[config.mk]
export PLATFORM = asap7
export DESIGN_NAME = conv_stream_loader
export DESIGN_NICKNAME = d
export VERILOG_FILES = /design/src/rtl/conv_loader_pkg.sv /design/src/rtl/conv_stream_loader.sv
export SDC_FILE = /design/constraint.sdc
export NUM_CORES = 1
export LEC_CHECK = 0
export BUFFER_PORTS_ARGS = -buffer_cell BUFx2_ASAP7_75t_R
export CORE_MARGIN = 1.5
export CORE_UTILIZATION = 53
export CORNER = TC
export DETAILED_ROUTE_END_ITERATION = 16
export PLACE_DENSITY_LB_ADDON = 0.15
export SLEW_MARGIN = 0
export SYNTH_ARGS = -nofsm -noshare
export SYNTH_HDL_FRONTEND = slang
export SYNTH_SLANG_ARGS = --single-unit
[constraint.sdc]
# times in ps, capacitances in fF
create_clock -name clk -period 368 [get_ports clk]
set_input_delay 92 -clock clk [delete_from_list [all_inputs] [get_ports clk]]
set_output_delay 92 -clock clk [all_outputs]
set_load 1 [all_outputs]
[src/rtl/conv_loader_pkg.sv]
// Shared definitions for the conv model load/stream path: loader states and
// the default frame geometry used by the loader, the model and its benches.
package conv_loader_pkg;

  typedef enum logic [2:0] {
    ST_IDLE,
    ST_LOAD_W,
    ST_SETTLE,
    ST_STREAM,
    ST_DONE
  } loader_state_e;

  // 72 kernel + 4 bias + 1 macc coefficient
  localparam int DEF_WEIGHT_COUNT  = 77;
  // 5x5 frame
  localparam int DEF_IMAGE_SIZE    = 25;
  localparam int DEF_SETTLE_CYCLES = 10;
  localparam int DEF_DATA_W        = 16;
  localparam int DEF_ADDR_W        = 32;

  // Largest of three phase lengths; sizes the shared index counter.
  function automatic int max3(input int a, input int b, input int c);
    int m;
    m = (a > b) ? a : b;
    return (m > c) ? m : c;
  endfunction

endpackage

[src/rtl/conv_stream_loader.sv]
// Hardware initiator for the conv model: turns one ready/valid word stream
// into a weight load (addresses 0..WEIGHT_COUNT-1), a settle gap, and a frame
// of pixels, throttled by the downstream FIFO's almost_full.
module conv_stream_loader
  import conv_loader_pkg::*;
#(
  parameter int WEIGHT_COUNT  = DEF_WEIGHT_COUNT,
  parameter int IMAGE_SIZE    = DEF_IMAGE_SIZE,
  parameter int SETTLE_CYCLES = DEF_SETTLE_CYCLES,
  parameter int DATA_W        = DEF_DATA_W,
  parameter int ADDR_W        = DEF_ADDR_W
) (
  input  logic              clk,
  input  logic              rst,
  input  logic              start,
  input  logic              reload_weights,
  input  logic [DATA_W-1:0] s_data,
  input  logic              s_valid,
  output logic              s_ready,
  input  logic              fifo_almost_full,
  output logic              weight_wr_en,
  output logic [ADDR_W-1:0] weight_wr_addr,
  output logic [DATA_W-1:0] weight_wr_data,
  output logic              i_valid,
  output logic [DATA_W-1:0] i_data,
  output logic              busy,
  output logic              done,
  output logic [15:0]       frame_cnt
);

  // One counter indexes weights, settle cycles and pixels in turn, so it is
  // sized for the longest of the three phases.
  localparam int CNT_MAX = max3(WEIGHT_COUNT, IMAGE_SIZE, SETTLE_CYCLES);
  localparam int CNT_W   = (CNT_MAX > 1) ? $clog2(CNT_MAX) : 1;

  localparam logic [CNT_W-1:0] W_LAST = CNT_W'(WEIGHT_COUNT - 1);
  localparam logic [CNT_W-1:0] S_LAST = CNT_W'(SETTLE_CYCLES - 1);
  localparam logic [CNT_W-1:0] P_LAST = CNT_W'(IMAGE_SIZE - 1);

  loader_state_e    state, state_nxt;
  logic [CNT_W-1:0] cnt, cnt_nxt;
  logic             weights_loaded, weights_loaded_nxt;
  logic             accept;

  // Ready is open for every load word, gated by almost_full while streaming,
  // and closed everywhere else (including the settle gap).
  always_comb begin
    s_ready = 1'b0;
    if (state == ST_LOAD_W)      s_ready = 1'b1;
    else if (state == ST_STREAM) s_ready = !fifo_almost_full;
  end

  assign accept = s_valid && s_ready;
  assign busy   = (state != ST_IDLE);

  // State, shared counter and weights-loaded flag register.
  always_ff @(posedge clk) begin
    if (rst) begin
      state          <= ST_IDLE;
      cnt            <= '0;
      weights_loaded <= 1'b0;
    end else begin
      state          <= state_nxt;
      cnt            <= cnt_nxt;
      weights_loaded <= weights_loaded_nxt;
    end
  end

  // Next-state logic; the counter is cleared on every phase change so each
  // phase starts indexing from zero.
  always_comb begin
    state_nxt          = state;
    cnt_nxt            = cnt;
    weights_loaded_nxt = weights_loaded;
    case (state)
      ST_IDLE: begin
        if (start) begin
          cnt_nxt   = '0;
          state_nxt = (reload_weights || !weights_loaded) ? ST_LOAD_W : ST_STREAM;
        end
      end
      ST_LOAD_W: begin
        if (accept) begin
          if (cnt == W_LAST) begin
            cnt_nxt            = '0;
            weights_loaded_nxt = 1'b1;
            state_nxt          = ST_SETTLE;
          end else begin
            cnt_nxt = cnt + CNT_W'(1);
          end
        end
      end
      ST_SETTLE: begin
        if (cnt == S_LAST) begin
          cnt_nxt   = '0;
          state_nxt = ST_STREAM;
        end else begin
          cnt_nxt = cnt + CNT_W'(1);
        end
      end
      ST_STREAM: begin
        if (accept) begin
          if (cnt == P_LAST) begin
            cnt_nxt   = '0;
            state_nxt = ST_DONE;
          end else begin
            cnt_nxt = cnt + CNT_W'(1);
          end
        end
      end
      ST_DONE:  state_nxt = ST_IDLE;
      default:  state_nxt = ST_IDLE;
    endcase
  end

  // Registered outputs: each accepted word appears one cycle later as a weight
  // write or a pixel; address/data hold between strobes. done and the frame
  // counter fire on the cycle after DONE, together with the return to IDLE.
  always_ff @(posedge clk) begin
    if (rst) begin
      weight_wr_en   <= 1'b0;
      weight_wr_addr <= '0;
      weight_wr_data <= '0;
      i_valid        <= 1'b0;
      i_data         <= '0;
      done           <= 1'b0;
      frame_cnt      <= '0;
    end else begin
      weight_wr_en <= (state == ST_LOAD_W) && accept;
      if ((state == ST_LOAD_W) && accept) begin
        weight_wr_addr <= ADDR_W'(cnt);
        weight_wr_data <= s_data;
      end
      i_valid <= (state == ST_STREAM) && accept;
      if ((state == ST_STREAM) && accept) i_data <= s_data;
      done <= (state == ST_DONE);
      if (state == ST_DONE) frame_cnt <= frame_cnt + 16'd1;
    end
  end

endmodule

==> parameters.txt, run 1 <==
Parameter                              Value

Worst setup path
  Largest stage delay, worst path ... 61 ps
  Kind of cell with the highest combined delay on the critical path ... buffers and inverters
  Critical path cell sequence ... BUFx3 > INVx1 > AND2x2 > OA21x2 > BUFx2
  Worst setup SP type ... flip-flop
  Critical-path maximum fanout ... 9
  Slack of the worst reg-to-reg path ... around 43 ps
  Required arrival time at the worst endpoint ... 276 ps
  Critical setup path kind ... flip-flop to output pin
  CP Capture Type ... output pin
  Buffers plus inverters on the worst setup path ... 3
  Data arrival time of the critical path ... ~240 ps
  Crit path max-delay cell type ... DFFHQNx1

Floorplan
  Core area ... approximately 87 sq um
  Die outline height ... 12.5 um
  Total die area ... between 150 and 200 sq um
  DIE WIDTH ... approximately 12 um
  Row count ... 34
  Number of primary I/O pins ... roughly 110
  Initial standard-cell utilization of the core ... 0.547

Pwr
  Part of the power in registers ... 0.439
  Peak ir drop on the vdd network ... roughly 3.4 mV
  Cell leakage power ... approximately 54 nW
  Internal Pwr Total ... ~0.00045 W
  PwrDens ... roughly 11,000 nW/um^2
  Sw frac ... 0.289
  Combinational fraction of design power ... 0.275
  Clock power frac ... 0.286
  Net load switching power ... ~0.00018 W

Drt
  M2 WL ... between 300 and 400 um
  Wire length per cell ... 1.75 um
  M4 Wirelength ... between 100 and 150 um
  Routed wl M3 ... roughly 400 um
  Total via count after detailed routing ... approximately 3,400
  Detailed router's first-iteration violation count ... 149
  Pre-antenna DRT Iters ... 4
  Number of antenna-violating nets in the routed design ... 0
  Total wire length ... ~930 um
  Via count normalized by instance count ... between 6 and 7
  DRC violation count after routing ... 0

Synthesis
  Most used flip-flop cell after synthesis ... DFFHQNx1
  Dominant cell type by area after synthesis ... DFFHQNx1
  Synth Register Bits ... 69
  Count of distinct cell types in the synthesized netlist ... 27
  Share of synthesized area occupied by flip-flops and latches ... 0.424
  Mapped cell area ... 47.5 sq um
  Top post-synthesis cells by count ... DFFHQNx1, INVx1, OA211x2
  Count of yosys warnings during synthesis ... 1
  Mean area per synthesized cell ... approximately 0.12 sq um
  Yosys top cell area share ... 0.424
  Largest cells by area after synthesis ... DFFHQNx1, OA211x2, BUFx2, NAND2x1, INVx1
  Post-synthesis cell count ... a little under 400
  Ys async rst share ... 0

CTS
  Number of gates resized after CTS ... 0
  Clock tree from TritonCTS ... done
  Cts bufs inserted ... 9
  Clock network latency to the later pin of the worst-skew pair ... about 64 ps
  Register clock-pin slew on the reported worst setup and hold paths ... about 33 ps
  Number of levels in the clock H-tree ... 3
  Max Root-Sink Buffers ... 2
  CTS Sinks ... 69
  Hold buffers post-CTS ... 0
  Number of setup buffers added after CTS ... 0
  Clk root buf ... BUFx2

Global route
  Largest net degree at the start of global routing ... 55
  Number of global-route vias before repair ... 3,154
  Aggregate global routing overflow ... 0
  All-layer global routing usage ... 0.0727
  First-pass GRT wire length ... between 1 and 1.5 mm

Timing
  Final Hold Violating Endpoints ... 0
  Final setup TNS ... 0 ps
  Worst-case clock skew ... 5.86 ps
  Shortest period the worst path allows ... 335 ps
  F_max ... slightly below 3000 MHz
  Max-slew violation count ... 0
  Post-route fraction of the period consumed by the critical path ... 0.911
  Actual slew at the worst max-slew pin ... about 100 ps
  Number of setup violations in the final report ... 0
  Smallest hold slack ... 54.1 ps
  Setup repair after global routing missed its margin ... false
  Slew HR ... 0.683

Status
  Run status ... finished, final reports clean

Layout
  Multi-input gate area in the final layout ... ~20 sq um
  Number of diodes added for antenna fixing ... 0
  Layout overhead on the synthesized area ... 16.2%
  Final net count ... 480
  Share of final-layout standard cells stronger than drive strength 1 ... 0.426
  Layout fillers ... around 490
  Seq. cell area ... ~20 sq um

Place
  Final estimated routing congestion in global placement ... between 0.5 and 0.6
  Detailed-placement wirelength estimate ... a little under 700 um
  Port-buffer cells ... 81

Hold path
  Path type of the worst min-delay path ... input pin to flip-flop

Job
  Max-cap check violation count ... 0
kinds of logic (layout without fill, tap and decap cells):
kind of cell	after synthesis	in the layout	synth area share
DFF	69	69	0.424
xor gates and xnor gates	8	8	0.0270
other	1	25	0.000921
and+or+nand+nor	124	124	0.242
buffers and inverters	119	170	0.144
AOI/OAI and AO/OA	66	66	0.162
placed cells by master (no fill, tap or decap), types with 7 or more instances in the layout:
master	instances
BUFx2	90
INVx1	69
DFFHQNx1	69
OA211x2	48
NAND2x1	35
TIELOx1	25
OR2x2	23
OR3x1	11
AND3x1	10
AND2x2	10
NOR2x1	10
OR4x1	9
OAI21x1	8
XNOR2x2	8
OR5x1	7
final timing paths:
path	from	endpoint	cells after the start
min	rst	done	2
max	state[0]	s_ready	5
max reg2reg	state[1]	frame_cnt[9]	5
min reg2reg	frame_cnt[3]	frame_cnt[4]	2
final cells by class:
| cell class | count | share of cell area |
|---|---|---|
| clock buffers | 15 | 0.0367 |
| inverters | 69 | 0.0547 |
| multi-input cells | 198 | 0.371 |
| flip-flops and latches | 69 | 0.365 |
| well taps | 68 | 0.0359 |
| tie cells | 25 | 0.0198 |
| repair buffers | 86 | 0.117 |
per-stage QoR:
stage	instances	instance area, sq um	power (W)	utilization	setup WS (ps)
3_3_place_gp	515	53.1	0.000457	0.613	46.8
5_1_grt	530	55.2	0.000646	0.636	20.0
2_1_floorplan	411	48.5	0.000428	-	75.0
4_1_cts	530	55.2	0.000630	0.636	31.9
3_5_place_dp	515	53.1	0.000458	0.613	42.8
6_report	530	55.2	0.000627	0.636	32.9
registers in the layout, indices dropped and copies added, names as in the netlist:
signal,cells
cnt,7
weight_wr_en,1
weights_loaded,1
done,1
weight_wr_addr,7
frame_cnt,16
i_data,16
state,3
i_valid,1
weight_wr_data,16
worst reg2reg max path, stage by stage (launching register included):
cell and delay [ps]:
DFFHQNx1 93, NAND2x1 25, OR5x1 86, OR5x1 62
XNOR2x2 31, AND2x2 19
layer usage:
layer  global-route usage  share of wire
M7                      0              0
M6                      0              0
M5                 0.0279          0.042
M4                 0.0370           0.15
M3                  0.132           0.44
M2                  0.161           0.37
power by group through the flow:
stage / registers (W) / logic, W / clock network (W)
final: 0.000275 / 0.000172 / 0.000179
after global routing: 0.000277 / 0.000182 / 0.000188
after CTS: 0.000275 / 0.000173 / 0.000181
after detailed placement: 0.000286 / 0.000172 / 0
after global placement: 0.000286 / 0.000172 / 0
after floorplan: 0.000278 / 0.000150 / 0
(Power assumes the default switching activity.)
==> run 2, diff against run 1 <==
--- a/config.mk
+++ b/config.mk
@@ -5,12 +5,14 @@
 export SDC_FILE = /design/constraint.sdc
 export NUM_CORES = 1
 export LEC_CHECK = 0
+export ABC_AREA = 1
 export BUFFER_PORTS_ARGS = -buffer_cell BUFx2_ASAP7_75t_R
 export CORE_MARGIN = 1.5
-export CORE_UTILIZATION = 53
+export CORE_UTILIZATION = 54
 export CORNER = TC
 export DETAILED_ROUTE_END_ITERATION = 16
 export PLACE_DENSITY_LB_ADDON = 0.15
+export SKIP_LAST_GASP = 1
 export SLEW_MARGIN = 0
 export SYNTH_ARGS = -nofsm -noshare
 export SYNTH_HDL_FRONTEND = slang
==> constraint.sdc (replaced) <==
# times in ps, capacitances in fF
create_clock -name clk -period 340 [get_ports clk]
set_input_delay 85 -clock clk [delete_from_list [all_inputs] [get_ports clk]]
set_output_delay 85 -clock clk [all_outputs]
set_load 1 [all_outputs]
==> parameters.txt, run 2 <==
Parameter                              Value

Drt
  Number of antenna-violating nets in the routed design ... 0
  Routed wl M3 ... roughly 430 um
  Detailed router's first-iteration violation count ... 53
  M4 Wirelength ... roughly 98 um
  Wire length per cell ... between 1.5 and 2 um
  Pre-antenna DRT Iters ... 4
  Total wire length ... ~1000 um
  Total via count after detailed routing ... 3,558
  DRC violation count after routing ... 0
  M2 WL ... between 400 and 500 um
  Via count normalized by instance count ... roughly 6.1

CTS
  Cts bufs inserted ... 9
  Hold buffers post-CTS ... 0
  Clk root buf ... BUFx2
  Clock tree from TritonCTS ... done
  Clock network latency to the later pin of the worst-skew pair ... between 60 and 70 ps
  CTS Sinks ... ~70
  Number of levels in the clock H-tree ... 3
  Register clock-pin slew on the reported worst setup and hold paths ... roughly 41 ps
  Max Root-Sink Buffers ... 2
  Number of setup buffers added after CTS ... 0

Synthesis
  Share of the synthesized netlist area taken by xor and xnor gates ... 0.0121
  Share of synthesized area occupied by flip-flops and latches ... 0.381
  Top post-synthesis cells by count ... INVx1, NAND2x1, DFFHQNx1
  Dominant cell type by area after synthesis ... DFFHQNx1
  Mapped cell area ... roughly 53 sq um
  Share of synthesized cell area in and, or, nand and nor gates ... 0.289
  Largest cells by area after synthesis ... DFFHQNx1, NAND2x1, OA211x2, INVx1, AOI21x1
  Most used flip-flop cell after synthesis ... DFFHQNx1
  Count of yosys warnings during synthesis ... 1
  Main combinational cell family by area after synthesis ... simple AND/OR/NAND/NOR gates
  Synth Register Bits ... a little under 70
  Adder-cell area share of the yosys netlist ... 0
  Yosys top cell area share ... 0.381
  Ys async rst share ... 0
  Complex-gate fraction of the synthesized area ... 0.182
  Mean area per synthesized cell ... approximately 0.12 sq um
  Post-synthesis cell count ... 430
  Most numerous cell in the Yosys netlist ... INVx1
  Count of distinct cell types in the synthesized netlist ... 31

Worst setup path
  Slack of the worst reg-to-reg path ... roughly 50 ps
  Worst setup SP type ... flip-flop
  Worst R2R Path Depth ... 6
  Buffers plus inverters on the worst setup path ... 2
  Capturing point of the worst reg2reg path ... weight_wr_data[1]
  Kind of cell with the highest combined delay on the critical path ... flip-flops
  Critical setup path kind ... flip-flop to output pin
  Crit path launch ... state[0]
  Data arrival time of the critical path ... around 240 ps
  CP Capture Type ... output pin
  Critical path cell sequence ... INVx2 > NAND2x2 > NOR2x1 > BUFx2
  Crit path max-delay cell type ... DFFHQNx2
  Required arrival time at the worst endpoint ... between 200 and 300 ps
  Largest stage delay, worst path ... about 84 ps
  Critical-path maximum fanout ... 6
  Launch instance of the worst register-to-register path ... state[0]

Pwr
  Cell leakage power ... 55.6 nW
  Peak ir drop on the vdd network ... 5.07 mV
  PwrDens ... 12,100 nW/um^2

Hold path
  Number of instances on the worst hold path ... 2
  Path type of the worst min-delay path ... input pin to flip-flop
  Source of the worst hold timing path ... s_data[12]
  Sink of the worst hold path ... weight_wr_data[12]

Global route
  First-pass GRT wire length ... between 1.5 and 2 mm
  All-layer global routing usage ... 0.0746
  Largest net degree at the start of global routing ... between 40 and 50
  Aggregate global routing overflow ... 0
  Number of global-route vias before repair ... between 3,000 and 4,000

Timing
  Max-slew violation count ... 0
  Shortest period the worst path allows ... ~320 ps
  F_max ... around 3100 MHz
  Slack of the critical path ... roughly 16 ps
  Slew HR ... 0.706
  Number of setup violations in the final report ... 0
  Final setup TNS ... 0 ps
  Actual slew at the worst max-slew pin ... between 90 and 100 ps
  Setup repair after global routing missed its margin ... false
  Post-route fraction of the period consumed by the critical path ... 0.953
  Final Hold Violating Endpoints ... 0
  Worst-case clock skew ... 6.35 ps

Status
  Run status ... finished, final reports clean

Place
  Detailed-placement wirelength estimate ... just under 800 um
  Final estimated routing congestion in global placement ... roughly 0.53
  Worst slack after detailed placement ... 44.5 ps
  Port-buffer cells ... between 80 and 90

Layout
  Number of diodes added for antenna fixing ... 0
  Most common library cell in the layout ignoring fill and taps ... BUFx2
  Final net count ... around 530
  Biggest regs ... frame_cnt (16), i_data (16), weight_wr_data (16)
  Share of final-layout standard cells stronger than drive strength 1 ... 0.347
  Commonest cells after routing, fill and taps aside ... BUFx2, INVx1, NAND2x1
  Layout fillers ... about 570
  Layout overhead on the synthesized area ... 15.8%

Floorplan
  Initial standard-cell utilization of the core ... 0.553
  Total die area ... between 150 and 200 sq um
  Die outline height ... around 13 um
  Row count ... 36
  Core area ... around 96 sq um
  DIE WIDTH ... about 13 um
  Number of primary I/O pins ... approximately 110

Job
  Max-cap check violation count ... 0
## run 2: cell types whose count changed after synthesis, sizes merged, moves of 8 or more
cell | previous run | this run
BUF | 50 | 42
AOI21 | 1 | 24
XNOR2 | 8 | 0
NAND3 | 1 | 9
OA211 | 48 | 39
INV | 69 | 81
OR2 | 23 | 0
OR3 | 11 | 2
NAND2 | 35 | 80
NOR2 | 10 | 33
## run 2: cell families after synthesis
family,Yosys count
AND/OR/NAND/NOR,149
buffers and inverters,123
AO/OA/AOI/OAI,84
flip-flops,69
XOR/XNOR,4
other,1
## run 2: how the worst max path moves through the flow
stage | end | depth (start not counted)
finish | s_ready | 4
CTS | s_ready | 3
floorplan | frame_cnt[12] | 9
global placement | frame_cnt[12] | 9
global route | s_ready | 4
detailed placement | frame_cnt[12] | 9
## run 2: area by class of cell
type                    count  area (sq um)  area share
inverters                  81          3.69      0.0603
clock buffers              11          1.53      0.0250
tie cells                  25          1.09      0.0179
clock inverters             5         0.437     0.00715
repair buffers             88          6.69       0.109
multi-input cells         237          25.5       0.417
well taps                  72          2.10      0.0343
flip-flops and latches     69          20.1       0.329
## run 2: metrics by stage
| step | util | hold WS (ps) | cell area, sq um | instances | power (W) |
|---|---|---|---|---|---|
| 3_3_place_gp | 0.620 | 53.5 | 59.2 | 572 | 0.000563 |
| 4_1_cts | 0.641 | 44.4 | 61.2 | 588 | 0.000743 |
| 5_1_grt | 0.641 | 40.6 | 61.2 | 588 | 0.000765 |
| 6_report | 0.641 | 46.0 | 61.2 | 588 | 0.000739 |
| 3_5_place_dp | 0.620 | 53.3 | 59.2 | 572 | 0.000564 |
| 2_1_floorplan | - | 51.4 | 53.9 | 454 | 0.000523 |
## run 2: timing repair
item	in CTS	in global routing
hold endpoints to repair	0	0
cloned	0	0
setup endpoints to repair	1	1
gates resized for setup	1	1
## run 2: report_power, final
part           leakage [nW]  internal (W)  switching [W]  total [W]
clock network          2.56     0.0000923      0.0000959   0.000188
logic                  37.7     0.0000988       0.000138   0.000237
registers              15.3      0.000289      0.0000258   0.000314
total                  55.6      0.000480       0.000260   0.000739
## run 2: metal layers
metal  track usage  part of all wire  vias up
M1               -                 -     1465
M2           0.182              0.42     1820
M3           0.137              0.43      211
M4          0.0230             0.099       62
M5          0.0239             0.042        0
M6               0                 0        0
M7               0                 0        -
## run 2: worst reg2reg max path, delay by kind of cell, from the launching register on
kind            cells  stage delay, ps
compound gates      1              29
buf+inv             2              61
flops               1              88
simple gates        3             101
==> run 3, diff against run 2 <==
--- a/config.mk
+++ b/config.mk
@@ -12,6 +12,7 @@
 export CORNER = TC
 export DETAILED_ROUTE_END_ITERATION = 16
 export PLACE_DENSITY_LB_ADDON = 0.15
+export REMOVE_ABC_BUFFERS = 1
 export SKIP_LAST_GASP = 1
 export SLEW_MARGIN = 0
 export SYNTH_ARGS = -nofsm -noshare
==> constraint.sdc (replaced) <==
# times in ps, capacitances in fF
create_clock -name clk -period 326 [get_ports clk]
set_input_delay 81.5 -clock clk [delete_from_list [all_inputs] [get_ports clk]]
set_output_delay 81.5 -clock clk [all_outputs]
set_load 1 [all_outputs]
==> parameters.txt, run 3 (same netlist as run 2, synthesis figures left out) <==
Parameter                              Value

Worst setup path
  Launch instance of the worst register-to-register path ... state[1]
  Buffers plus inverters on the worst setup path ... 1
  Worst setup SP type ... flip-flop
  Kind of cell with the highest combined delay on the critical path ... flip-flops
  Largest stage delay, worst path ... just under 90 ps
  Required arrival time at the worst endpoint ... ~240 ps
  Data arrival time of the critical path ... approximately 230 ps
  Most prevalent standard cell on the critical path ... NOR2x1
  Slack of the worst reg-to-reg path ... approximately 37 ps
  CP Capture Type ... output pin
  Crit path max-delay cell type ... DFFHQNx1
  Critical-path maximum fanout ... 5
  Worst R2R Path Depth ... 9
  Critical path cell sequence ... NOR2x1 > NOR2x1 > BUFx2
  Capturing point of the worst reg2reg path ... frame_cnt[12]
  Critical setup path kind ... flip-flop to output pin
  Crit path launch ... state[1]

Timing
  Post-route fraction of the period consumed by the critical path ... 0.952
  Setup repair after global routing missed its margin ... false
  F_max ... around 3200 MHz
  Max-slew violation count ... 0
  Final setup TNS ... 0 ps
  Slack of the critical path ... about 16 ps
  Worst-case clock skew ... approximately 6.8 ps
  Actual slew at the worst max-slew pin ... 84.3 ps
  Slew HR ... 0.737
  Shortest period the worst path allows ... 310 ps
  Number of setup violations in the final report ... 0
  Final Hold Violating Endpoints ... 0

Floorplan
  Number of primary I/O pins ... ~110
  Initial standard-cell utilization of the core ... 0.553
  Die outline height ... 12.9 um
  Total die area ... around 170 sq um
  Row count ... 36
  Core area ... approximately 96 sq um
  DIE WIDTH ... between 10 and 15 um

CTS
  Clk root buf ... BUFx2
  Hold buffers post-CTS ... 0
  Clock tree from TritonCTS ... done
  Cts bufs inserted ... 9
  Clock network latency to the later pin of the worst-skew pair ... around 63 ps
  Register clock-pin slew on the reported worst setup and hold paths ... 37 ps
  Number of levels in the clock H-tree ... 3
  Max Root-Sink Buffers ... 2
  CTS Sinks ... a little under 70

Layout
  Most common library cell in the layout ignoring fill and taps ... BUFx2
  Number of diodes added for antenna fixing ... 0
  Share of final-layout standard cells stronger than drive strength 1 ... 0.345
  Final Cell Area ... 61.0 sq um
  Final net count ... ~530
  Post-layout instance count excluding filler cells ... 588
  Layout fillers ... roughly 560
  Layout overhead on the synthesized area ... 15.4%
  Commonest cells after routing, fill and taps aside ... BUFx2, INVx1, NAND2x1
  Biggest regs ... frame_cnt (16), i_data (16), weight_wr_data (16)

Hold path
  Source of the worst hold timing path ... s_data[12]
  Number of instances on the worst hold path ... 2
  Sink of the worst hold path ... i_data[12]
  Path type of the worst min-delay path ... input pin to flip-flop

Job
  Max-cap check violation count ... 0

Global route
  Largest net degree at the start of global routing ... 54
  First-pass GRT wire length ... about 1.6 mm
  All-layer global routing usage ... 0.0721
  Aggregate global routing overflow ... 0
  Number of global-route vias before repair ... roughly 3,400

Place
  Placed inst area ... between 50 and 60 sq um
  Worst slack after detailed placement ... 33.2 ps
  Port-buffer cells ... a little over 80
  Instance count after placement with tap cells included ... 571
  Detailed-placement wirelength estimate ... 738 um
  Final estimated routing congestion in global placement ... around 0.52

Drt
  Total via count after detailed routing ... approximately 3,500
  Number of antenna-violating nets in the routed design ... 0
  DRC violation count after routing ... 0
  Detailed router's first-iteration violation count ... 90
  Pre-antenna DRT Iters ... 3
  Wire length per cell ... 1.66 um
  Via count normalized by instance count ... roughly 6.0
  Total wire length ... 978 um

Pwr
  Cell leakage power ... roughly 55 nW
  PwrDens ... between 10,000 and 15,000 nW/um^2
  Peak ir drop on the vdd network ... 3.58 mV

Status
  Run status ... finished, final reports clean
run 3: cell count changes in the layout (fill, tap and decap cells not counted), sizes merged:
cell,previous run,this run
BUF,99,103
INV,86,82
run 3: per-stage QoR:
| stage | total power (W) | hold slack [ps] | utilization |
|---|---|---|---|
| floorplan | 0.000531 | 51.4 | - |
| detailed placement | 0.000587 | 54.1 | 0.618 |
| global placement | 0.000586 | 54.0 | 0.618 |
| finish | 0.000762 | 44.8 | 0.639 |
| global route | 0.000787 | 38.3 | 0.639 |
| CTS | 0.000764 | 42.0 | 0.638 |
run 3: layout make-up:
type	count	area (sq um)	area share
Multi-Input combinational cell	237	25.5	0.418
Sequential cell	69	20.1	0.330
Timing Repair Buffer	88	6.63	0.109
Inverter	81	3.69	0.0605
Tap cell	72	2.10	0.0344
Clock buffer	15	1.76	0.0289
Tie cell	25	1.09	0.0179
Clock inverter	1	0.0729	0.00120
run 3: worst max path at each step:
stage	slack (ps)	endpoint	depth (start not counted)
2_1_floorplan	-62	weights_loaded	4
3_3_place_gp	38	frame_cnt[12]	9
3_5_place_dp	33	frame_cnt[12]	9
4_1_cts	6	s_ready	4
5_1_grt	2	s_ready	3
6_report	16	s_ready	3
run 3: metal layers:
layer	vias to the layer above	global-route usage	part of all wire	routed length [um]
M1	1465	-	-	-
M2	1823	0.168	0.42	410
M3	178	0.135	0.44	431
M4	58	0.0271	0.098	96
M5	0	0.0234	0.041	40
M6	0	0	0	0
M7	-	0	0	0
run 3: repair_timing:
item,in CTS,in global routing
endpoints found under the hold margin,0,0
resized for setup,1,0
endpoints found under the setup margin,1,1
setup buffers,0,1
run 3: report_power, final:
part	internal (W)	switching [W]	total, W
Clock	0.0000961	0.0000889	0.000185
Sequential	0.000301	0.0000249	0.000326
Combinational	0.000104	0.000146	0.000251
Total	0.000501	0.000260	0.000762
